[src/rtl/dm_access_arbiter.sv]
// dm_access_arbiter
// Shares the single-port data memory between the M-stage load/store unit (CPU)
// and the external bridge/debug port (EXT). One word access is granted per
// cycle with round-robin priority; the ack and read data return one cycle later.
// Optional build macro: DM_ARB_TRACE_EN prints a trace line for every CPU store.
module dm_access_arbiter #(
    parameter int ADDR_W = 32,
    parameter int IDX_W  = 12
) (
    input  logic              i_clk,
    input  logic              i_reset,      // asynchronous, active-low

    input  logic              i_cpu_req,
    input  logic              i_cpu_we,
    input  logic [ADDR_W-1:0] i_cpu_addr,
    input  logic [3:0]        i_cpu_be,
    input  logic [31:0]       i_cpu_wdata,
    input  logic [31:0]       i_cpu_pc,
    output logic              o_cpu_gnt,
    output logic              o_cpu_stall,
    output logic              o_cpu_ack,
    output logic [31:0]       o_cpu_rdata,
    output logic              o_cpu_err,

    input  logic              i_ext_req,
    input  logic              i_ext_we,
    input  logic [ADDR_W-1:0] i_ext_addr,
    input  logic [3:0]        i_ext_be,
    input  logic [31:0]       i_ext_wdata,
    output logic              o_ext_gnt,
    output logic              o_ext_ack,
    output logic [31:0]       o_ext_rdata,
    output logic              o_ext_err,

    output logic [IDX_W-1:0]  o_mem_idx,
    output logic              o_mem_we,
    output logic [3:0]        o_mem_be,
    output logic [31:0]       o_mem_wdata,
    input  logic [31:0]       i_mem_rdata
);

    typedef enum logic [1:0] {
        S_IDLE,
        S_RESP_CPU,
        S_RESP_EXT
    } state_t;

    state_t r_state;
    state_t w_next_state;

    logic r_last_ext;       // 1 when the most recent grant went to EXT
    logic r_resp_err;       // error status of the access now being acknowledged
    logic r_resp_we;        // access now being acknowledged was a store

    logic w_cpu_in_range;
    logic w_ext_in_range;
    logic w_cpu_be_ok;
    logic w_ext_be_ok;
    logic w_cpu_err;
    logic w_ext_err;

    logic w_cpu_win;
    logic w_ext_win;

    logic              w_sel_we;
    logic [ADDR_W-1:0] w_sel_addr;
    logic [3:0]        w_sel_be;
    logic [31:0]       w_sel_wdata;
    logic              w_sel_err;

    // A byte-enable pattern is legal only for the size and alignment it implies:
    // word at offset 0, halfword at offset 0 or 2, single byte at its own lane.
    function automatic logic be_matches(input logic [3:0] be, input logic [1:0] off);
        logic ok;
        ok = 1'b0;
        case (be)
            4'b1111: ok = (off == 2'd0);
            4'b0011: ok = (off == 2'd0);
            4'b1100: ok = (off == 2'd2);
            4'b0001: ok = (off == 2'd0);
            4'b0010: ok = (off == 2'd1);
            4'b0100: ok = (off == 2'd2);
            4'b1000: ok = (off == 2'd3);
            default: ok = 1'b0;
        endcase
        return ok;
    endfunction

    assign w_cpu_in_range = (i_cpu_addr[ADDR_W-1:IDX_W+2] == '0);
    assign w_ext_in_range = (i_ext_addr[ADDR_W-1:IDX_W+2] == '0);
    assign w_cpu_be_ok    = be_matches(i_cpu_be, i_cpu_addr[1:0]);
    assign w_ext_be_ok    = be_matches(i_ext_be, i_ext_addr[1:0]);
    assign w_cpu_err      = ~w_cpu_in_range | ~w_cpu_be_ok;
    assign w_ext_err      = ~w_ext_in_range | ~w_ext_be_ok;

    // Round-robin choice: a lone requester wins, a tie goes to whoever was not
    // granted last; nothing is granted while reset is asserted
    always_comb begin
        w_cpu_win = i_reset & i_cpu_req & (~i_ext_req | r_last_ext);
        w_ext_win = i_reset & i_ext_req & (~i_cpu_req | ~r_last_ext);
    end

    assign o_cpu_gnt   = w_cpu_win;
    assign o_ext_gnt   = w_ext_win;
    assign o_cpu_stall = i_cpu_req & ~w_cpu_win;

    // Route the winning requester's access onto the DM port (all zero when idle)
    always_comb begin
        w_sel_we    = 1'b0;
        w_sel_addr  = '0;
        w_sel_be    = 4'b0000;
        w_sel_wdata = 32'h0;
        w_sel_err   = 1'b0;
        if (w_cpu_win) begin
            w_sel_we    = i_cpu_we;
            w_sel_addr  = i_cpu_addr;
            w_sel_be    = i_cpu_be;
            w_sel_wdata = i_cpu_wdata;
            w_sel_err   = w_cpu_err;
        end else if (w_ext_win) begin
            w_sel_we    = i_ext_we;
            w_sel_addr  = i_ext_addr;
            w_sel_be    = i_ext_be;
            w_sel_wdata = i_ext_wdata;
            w_sel_err   = w_ext_err;
        end
    end

    assign o_mem_idx   = w_sel_addr[IDX_W+1:2];
    assign o_mem_we    = w_sel_we & ~w_sel_err;
    assign o_mem_be    = o_mem_we ? w_sel_be : 4'b0000;
    assign o_mem_wdata = w_sel_wdata;

    // State register plus the round-robin history and the status of the issued access
    always_ff @(posedge i_clk or negedge i_reset) begin
        if (!i_reset) begin
            r_state    <= S_IDLE;
            r_last_ext <= 1'b1;
            r_resp_err <= 1'b0;
            r_resp_we  <= 1'b0;
        end else begin
            r_state    <= w_next_state;
            r_resp_err <= w_sel_err;
            r_resp_we  <= w_sel_we;
            if (w_cpu_win) begin
                r_last_ext <= 1'b0;
            end else if (w_ext_win) begin
                r_last_ext <= 1'b1;
            end
        end
    end

    // Next state follows this cycle's grant; response outputs decode the current state
    always_comb begin
        w_next_state = S_IDLE;
        o_cpu_ack    = 1'b0;
        o_cpu_err    = 1'b0;
        o_cpu_rdata  = 32'h0;
        o_ext_ack    = 1'b0;
        o_ext_err    = 1'b0;
        o_ext_rdata  = 32'h0;

        if (w_cpu_win) begin
            w_next_state = S_RESP_CPU;
        end else if (w_ext_win) begin
            w_next_state = S_RESP_EXT;
        end

        case (r_state)
            S_RESP_CPU: begin
                o_cpu_ack = 1'b1;
                o_cpu_err = r_resp_err;
                if (!r_resp_we && !r_resp_err) begin
                    o_cpu_rdata = i_mem_rdata;
                end
            end
            S_RESP_EXT: begin
                o_ext_ack = 1'b1;
                o_ext_err = r_resp_err;
                if (!r_resp_we && !r_resp_err) begin
                    o_ext_rdata = i_mem_rdata;
                end
            end
            default: begin
            end
        endcase
    end

`ifdef DM_ARB_TRACE_EN
    logic              r_tr_valid;
    logic [31:0]       r_tr_pc;
    logic [ADDR_W-1:0] r_tr_addr;
    logic [3:0]        r_tr_be;
    logic [31:0]       r_tr_wdata;
    logic [31:0]       w_tr_merged;

    // Remember each issued CPU store; the DM hands back the pre-write word of
    // that index in the following cycle, which is what the merge needs
    always_ff @(posedge i_clk or negedge i_reset) begin
        if (!i_reset) begin
            r_tr_valid <= 1'b0;
            r_tr_pc    <= 32'h0;
            r_tr_addr  <= '0;
            r_tr_be    <= 4'b0000;
            r_tr_wdata <= 32'h0;
        end else begin
            r_tr_valid <= w_cpu_win & i_cpu_we & ~w_cpu_err;
            r_tr_pc    <= i_cpu_pc;
            r_tr_addr  <= {i_cpu_addr[ADDR_W-1:2], 2'b00};
            r_tr_be    <= i_cpu_be;
            r_tr_wdata <= i_cpu_wdata;
        end
    end

    // Old word with the enabled lanes replaced by the store data
    always_comb begin
        w_tr_merged = i_mem_rdata;
        for (int b = 0; b < 4; b++) begin
            if (r_tr_be[b]) begin
                w_tr_merged[8*b +: 8] = r_tr_wdata[8*b +: 8];
            end
        end
    end

    // Emit one trace line per completed CPU store
    always_ff @(posedge i_clk) begin
        if (r_tr_valid) begin
            $display("%d@%h: *%h <= %h", $time, r_tr_pc, r_tr_addr, w_tr_merged);
        end
    end
`else
    logic w_unused_pc;
    assign w_unused_pc = ^i_cpu_pc;
`endif

endmodule

[config.mk]
export PLATFORM = asap7
export DESIGN_NAME = dm_access_arbiter
export DESIGN_NICKNAME = d
export VERILOG_FILES = /design/src/rtl/dm_access_arbiter.sv
export SDC_FILE = /design/constraint.sdc
export NUM_CORES = 1
export LEC_CHECK = 0
export ABC_AREA = 1
export BUFFER_PORTS_ARGS = -buffer_cell BUFx2_ASAP7_75t_R
export CAP_MARGIN = 20
export CORE_MARGIN = 1
export CORE_UTILIZATION = 29
export CORNER = WC
export DETAILED_ROUTE_END_ITERATION = 12
export GPL_TIMING_DRIVEN = 0
export MAX_ROUTING_LAYER = M5
export PLACE_DENSITY = 0.79
export SETUP_SLACK_MARGIN = 50.0
export SYNTH_ARGS = -nofsm -noshare
export SYNTH_HDL_FRONTEND = slang
export SYNTH_SLANG_ARGS = --single-unit
[constraint.sdc]
# times in ps, capacitances in fF
create_clock -name i_clk -period 340 [get_ports i_clk]
set_input_delay 34 -clock i_clk [delete_from_list [all_inputs] [get_ports i_clk]]
set_output_delay 34 -clock i_clk [all_outputs]
set_load 0.5 [all_outputs]
==> summary.txt, run 1 <==
CTS
  – CTS H-Tree Depth: 1
  – Clk Latency, worst-skew pair: 52 ps
  – CTS sink count: 5
  – Worst-case clock buffer depth: 2
  – Clk slew on worst S/H paths: 18 ps
  – TritonCTS clock tree: done
  – Root buffer selected by CTS: BUFx2_ASAP7_75t_R
  – Number of CTS-inserted buffers: 3

STA
  – Slew Viols, Final: 0
  – Final period demand of the worst path: 426 ps
  – Final Hold Violating Endpoints: 0
  – Clock skew: 2.63 ps
  – Unrepaired setup endpoints after global routing: true
  – Final setup vio count: 120
  – Worst relative slew slack: 0.642
  – Period utilisation layout: 1.25
  – Transition time at the pin with the least slew margin: 115 ps
  – Peak Freq: 2.35 GHz
  – Worst setup slack after layout: -86.0 ps

Yosys
  – Sequential share of the synthesized area: 0.0695
  – Average instance area after synthesis: 0.0981 sq um
  – Mapped cell area: 27.3 sq um
  – Synthesized flop and latch total: 5
  – Warnings from Yosys: 1
  – Netlist cell types: 25
  – Syn Inst Count: 278

Global routing
  – Via count of the first global-routing pass: 4271
  – Largest net degree at the start of global routing: 12
  – Remaining global-route overflow: 0
  – First-pass GRT wire length: 1960 microns
  – All-layer global routing usage: 0.141

Routing
  – WL per Instance: 1.88 microns
  – Vias per inst: 6.05
  – Final WL: 1290 microns
  – First-iteration detailed-routing DRC count: 82
  – Antenna Violating Nets Remaining: 0
  – DRT Pass-1 Iters: 4
  – Total vias in the final route: 4145
  – DRC violation count after routing: 0

Finish
  – Diodes inserted: 0
  – P&R area growth vs syn: 113%
  – Fraction of final layout cells with drive strength greater than 1: 0.686
  – Most used cells in the layout excluding fill and tap cells: BUFx2_ASAP7_75t_R (238), BUFx3_ASAP7_75t_R (135), AND3x1_ASAP7_75t_R (66)
  – Commonest non-fill, non-tap cell in the layout: BUFx2_ASAP7_75t_R
  – Post-layout instance area: 58.0 sq um
  – # fillers: 499
  – Net total in the final layout: 822
  – Final core area utilization: 0.635

Job
  – Count of maximum capacitance violations: 0

Critical path
  – Worst Setup End Kind: output pin
  – Kind of cell with the highest combined delay on the critical path: compound AO/OA/AOI/OAI gates
  – Arr. time, crit path: 392 ps
  – Critical Path Start Type: register
  – Cell Chain, Critical Path: INVx2 > OA21x2 > AND2x4 > BUFx12f > AOI22x1 > NOR3x1 > BUFx3
  – CP max-delay cell: DFFASRHQNx1_ASAP7_75t_R
  – Peak per-stage delay on the critical path: 93 ps
  – Buffers and inverters on the worst path: 3
  – Kind of critical path: register to output pin
  – CP Data Required Time: 306 ps
  – Largest fanout on the critical path: 6

Run status
  – Failing checks: setup timing
  – Status: complete, but fails checks

Pwr
  – Leak pwr: 983 nW
  – Peak VDD IR: 954 uV
  – Power per unit of standard cell area: 2930 nW/um^2

Die
  – Chip height: 11.7 microns
  – Std-Cell Rows: 35
  – Top-level port count: 326
  – Initial core utilization: 0.299
  – CORE AREA: 91.3 sq um
  – Die Width: 11.7 microns
  – Die Footprint: 137 sq um

Place
  – Placed instance area: 51.5 sq um
  – Number of I/O port buffers: 291
  – Global placer's final weighted congestion: 0.637
  – Post-DP HPWL: 1110 microns

Worst hold path
  – Path class of the lowest-slack min-delay path: primary input to asynchronous set/reset pin
## sequential cells by signal, indices dropped and copies added, names as in the netlist
| name | cells |
|---|---|
| r_resp_err | 1 |
| r_last_ext | 1 |
| r_state | 2 |
| r_resp_we | 1 |
## cell type report
| cell class | count | area (sq um) | share of cell area |
|---|---|---|---|
| Clock buffer | 4 | 0.292 | 0.00503 |
| Timing Repair Buffer | 329 | 26.3 | 0.454 |
| Inverter | 13 | 0.671 | 0.0116 |
| Sequential cell | 5 | 1.90 | 0.0327 |
| Multi-Input combinational cell | 186 | 19.1 | 0.330 |
| Tap cell | 70 | 2.04 | 0.0352 |
| Buffer | 73 | 7.39 | 0.128 |
| Tie cell | 5 | 0.219 | 0.00377 |
## cell usage after synthesis (all sizes together)
cell type	instances	area [sq um]
AND2	3	0.321
AND3	66	5.77
AO21	2	0.175
AO32	44	5.13
AOI21	4	0.467
AOI211	2	0.350
AOI22	5	0.729
BUF	73	5.80
DFFASRHQN	5	1.90
INV	13	0.598
NAND2	12	1.11
NAND3	2	0.321
NOR2	32	2.80
NOR3	5	0.802
OA21	2	0.204
OA211	1	0.117
OAI21	4	0.467
OR2	2	0.175
TIEHI	1	0.0437
## where the power goes
part / internal (mW) / leakage [nW] / switching [mW]
Clock: 0.00915 / 3.77 / 0.00534
Combinational: 0.0864 / 969 / 0.0549
Sequential: 0.0120 / 11.0 / 0.000929
Total: 0.108 / 983 / 0.0611
## kinds of logic after synthesis
group	after synthesis	share of synthesized area
buffers and inverters	86	0.235
AO/OA/AOI/OAI	64	0.280
AND/OR/NAND/NOR	122	0.414
other	1	0.00160
flip-flops	5	0.0695
## repair_timing
action | in CTS | in global routing
pin swaps | 7 | 5
endpoints found under the hold margin | 5 | 0
hold buffers | 1 | 0
setup buffers | 27 | 4
resized for setup | 138 | 7
endpoints found under the setup margin | 122 | 124
gates cloned | 6 | 0
## per-layer routing
layer  routed length (microns)  vias up  global-route usage
M1                           -     1648                   -
M2                         383     1962               0.208
M3                         520      400               0.200
M4                         245      135              0.0750
M5                         141        0              0.0536
M6                           0        0                   -
M7                           0        -                   -
## final timing paths
| path | cells past startpoint | from | slack (ps) | to |
|---|---|---|---|---|
| hold reg to reg | 3 | r_last_ext | 141 | r_last_ext |
| min in group i_clk | 4 | i_ext_we | 60 | r_resp_we |
| setup / recovery | 7 | r_last_ext | -86 | o_mem_be[1] |
| max in group asynchronous | 2 | i_reset | 303 | r_last_ext |
| setup reg to reg | 10 | r_last_ext | -36 | r_last_ext |
| hold / removal | 2 | i_reset | 0.5 | r_last_ext |
## stage by stage
step	TNS [ps]	total power, mW	cells	hold slack [ps]	worst slack, ps
after floorplan	0	0.0770	282	-8.84	1.76
after global placement	-811	0.131	643	32.5	-52.7
after detailed placement	-984	0.133	643	32.9	-56.1
after CTS	-5778	0.168	681	1.10	-88.7
after global routing	-7302	0.177	685	0.477	-101
final	-5835	0.170	685	0.521	-86.0
Power figures use the tool's default switching activity.
==> run 2, diff against run 1 <==
- SETUP_SLACK_MARGIN: 50.0 -> 2.0
==> summary.txt, run 2 (synthesis results as in run 1) <==
Run status
  – Status: complete, but fails checks
  – Failing checks: setup timing

Finish
  – Diodes inserted: 0 (unchanged)
  – Sequential cell area: 1.90 sq um (unchanged)
  – Register bank with the most flops: r_state
  – Most used cells in the layout excluding fill and tap cells: BUFx2_ASAP7_75t_R (271), BUFx3_ASAP7_75t_R (84), AND3x1_ASAP7_75t_R (66)
  – P&R area growth vs syn: 108%
  – # fillers: 474 (-5.0%)
  – Post-layout instance area: 56.7 sq um (-2.1%)
  – Fraction of final layout cells with drive strength greater than 1: 0.678 (-0.00790)
  – Net total in the final layout: 810 (-1.5%)
  – Final core area utilization: 0.621 (-0.0134)
  – Number of flip-flops in the largest register: 2 (unchanged)
  – Area of the multi-input gates: 19.4 sq um (+1.5%)
  – Commonest non-fill, non-tap cell in the layout: BUFx2_ASAP7_75t_R

Global routing
  – First-pass GRT wire length: 2040 microns (+4.0%)
  – Largest net degree at the start of global routing: 11 (-1)
  – Remaining global-route overflow: 0 (unchanged)
  – Via count of the first global-routing pass: 4188 (-1.9%)
  – All-layer global routing usage: 0.151 (+0.00973)

CTS
  – Worst-case clock buffer depth: 2 (unchanged)
  – CTS H-Tree Depth: 1 (unchanged)
  – Clk slew on worst S/H paths: 17 ps (about the same)
  – Clk Latency, worst-skew pair: 50 ps (about the same)
  – TritonCTS clock tree: done
  – Number of CTS-inserted buffers: 3 (unchanged)
  – Root buffer selected by CTS: BUFx2_ASAP7_75t_R
  – CTS sink count: 5 (unchanged)

Critical path
  – Worst Setup End Kind: output pin
  – Arr. time, crit path: 382 ps (-10 ps)
  – Critical Path Start Type: register
  – Kind of critical path: register to output pin
  – Capture point of the worst reg-to-reg path: r_resp_we
  – Reg-to-reg critical path startpoint: r_last_ext
  – Critical Path Sink: o_mem_wdata[24]
  – Largest fanout on the critical path: 10 (+4)
  – Reg2Reg Depth: 6 (-4)
  – Critical path launch point: r_last_ext
  – CP Data Required Time: 306 ps (about the same)
  – Worst reg-to-reg setup slack: 8 ps (+44 ps)

Place
  – Placed instance area: 50.7 sq um (-1.6%)
  – Number of I/O port buffers: 291 (unchanged)
  – Minimum setup slack after placement: -60.1 ps (-4.06 ps)
  – Global placer's final weighted congestion: 0.675 (+5.9%)
  – Post-DP HPWL: 1160 microns (+4.7%)

Die
  – CORE AREA: 91.3 sq um (unchanged)
  – Die Footprint: 137 sq um (unchanged)
  – Chip height: 11.7 microns (unchanged)
  – Std-Cell Rows: 35 (unchanged)
  – Initial core utilization: 0.299 (unchanged)
  – Top-level port count: 326 (unchanged)
  – Die Width: 11.7 microns (unchanged)

STA
  – Final Hold Violating Endpoints: 0 (unchanged)
  – Transition time at the pin with the least slew margin: 116 ps (+1.79 ps)
  – Worst hold slack: 3.70 ps (+3.17 ps)
  – Worst relative slew slack: 0.636 (-0.00560)
  – Unrepaired setup endpoints after global routing: true
  – Clock skew: 1.96 ps (-0.674 ps)
  – Final setup vio count: 112 (-6.7%)
  – Final period demand of the worst path: 416 ps (-9.65 ps)
  – Worst setup slack after layout: -76.3 ps (+9.65 ps)
  – Period utilisation layout: 1.22 (-0.0284)
  – Slew Viols, Final: 0 (unchanged)
  – Peak Freq: 2.40 GHz (+2.3%)

Routing
  – M4 WL: 254 microns (+3.7%)
  – DRT M2 WL: 425 microns (+11%)
  – Total vias in the final route: 4204 (+1.4%)
  – Top routing layer used: M5
  – WL per Instance: 2.08 microns (+10%)
  – DRC violation count after routing: 0 (unchanged)
  – Final WL: 1400 microns (+8.3%)
  – First-iteration detailed-routing DRC count: 103 (+26%)
  – DRT Pass-1 Iters: 4 (unchanged)
  – Vias per inst: 6.25 (+3.2%)
  – Antenna Violating Nets Remaining: 0 (unchanged)
  – Routed length on M3: 567 microns (+9.0%)

Pwr
  – Leak pwr: 936 nW (-4.8%)
  – Power share of the combinational group: 0.837 (about the same)
  – Switching power of the nets: 61.9 uW (+1.3%)
  – Clk network pwr share: 0.085 (about the same)
  – Switching power share of the total: 0.373 (+0.0123)
  – Internal: 103 uW (-3.9%)
  – Sequential share of power: 0.078 (+0.002)
  – Power per unit of standard cell area: 2930 nW/um^2 (about the same)
  – Peak VDD IR: 1400 uV (+46%)

Job
  – Count of maximum capacitance violations: 0 (unchanged)

Worst hold path
  – Path class of the lowest-slack min-delay path: primary input to asynchronous set/reset pin
==> run 2: through the flow <==
stage,power [mW],TNS [ps],instances
CTS,0.163,-5469,670
global placement,0.128,-1217,643
floorplan,0.0726,0,282
detailed placement,0.129,-1372,643
global route,0.173,-6406,673
finish,0.166,-5118,673
==> run 2: worst min path at each step <==
stage	start	endpoint	slack, ps
finish	i_reset	r_last_ext	4
global route	i_reset	r_last_ext	5
CTS	i_reset	r_last_ext	4
detailed placement	i_reset	r_state[0]	33
global placement	i_reset	r_state[1]	33
floorplan	i_reset	r_last_ext	-9
==> run 2: timing repair <==
item                                    CTS  global route
endpoints found under the hold margin     5             0
cloned                                    8             0
setup buffers                            15             5
pin swaps                                12             6
resized for setup                       146            20
hold buffers                              1             0
endpoints found under the setup margin  116           121
==> run 2: area by class of cell <==
type	count	area share
repair buffers	316	0.449
multi-input cells	188	0.342
plain buffers	72	0.119
well taps	70	0.0360
flip-flops and latches	5	0.0334
inverters	13	0.0110
clock buffers	4	0.00514
tie cells	5	0.00385
==> run 2: per-layer routing <==
metal / global-route usage / up-vias
M1: - / 1626
M2: 0.229 / 1989
M3: 0.225 / 459
M4: 0.0556 / 130
M5: 0.0603 / 0
M6: - / 0
M7: - / -
==> run 2: power by group through the flow <==
stage | logic, mW | clock network, mW | registers [mW]
after detailed placement | 0.116 | 0 | 0.0131
after global routing | 0.145 | 0.0150 | 0.0131
after floorplan | 0.0596 | 0 | 0.0130
final | 0.139 | 0.0141 | 0.0130
after CTS | 0.135 | 0.0143 | 0.0132
after global placement | 0.115 | 0 | 0.0131
==> run 2: worst max-delay path: stages (launching register included) <==
cell	delay, ps
DFFASRHQNx1_ASAP7_75t_R	97
OA211x2_ASAP7_75t_R	58
BUFx6f_ASAP7_75t_R	37
BUFx6f_ASAP7_75t_R	34
AO32x1_ASAP7_75t_R	47
BUFx2_ASAP7_75t_R	30
BUFx2_ASAP7_75t_R	27
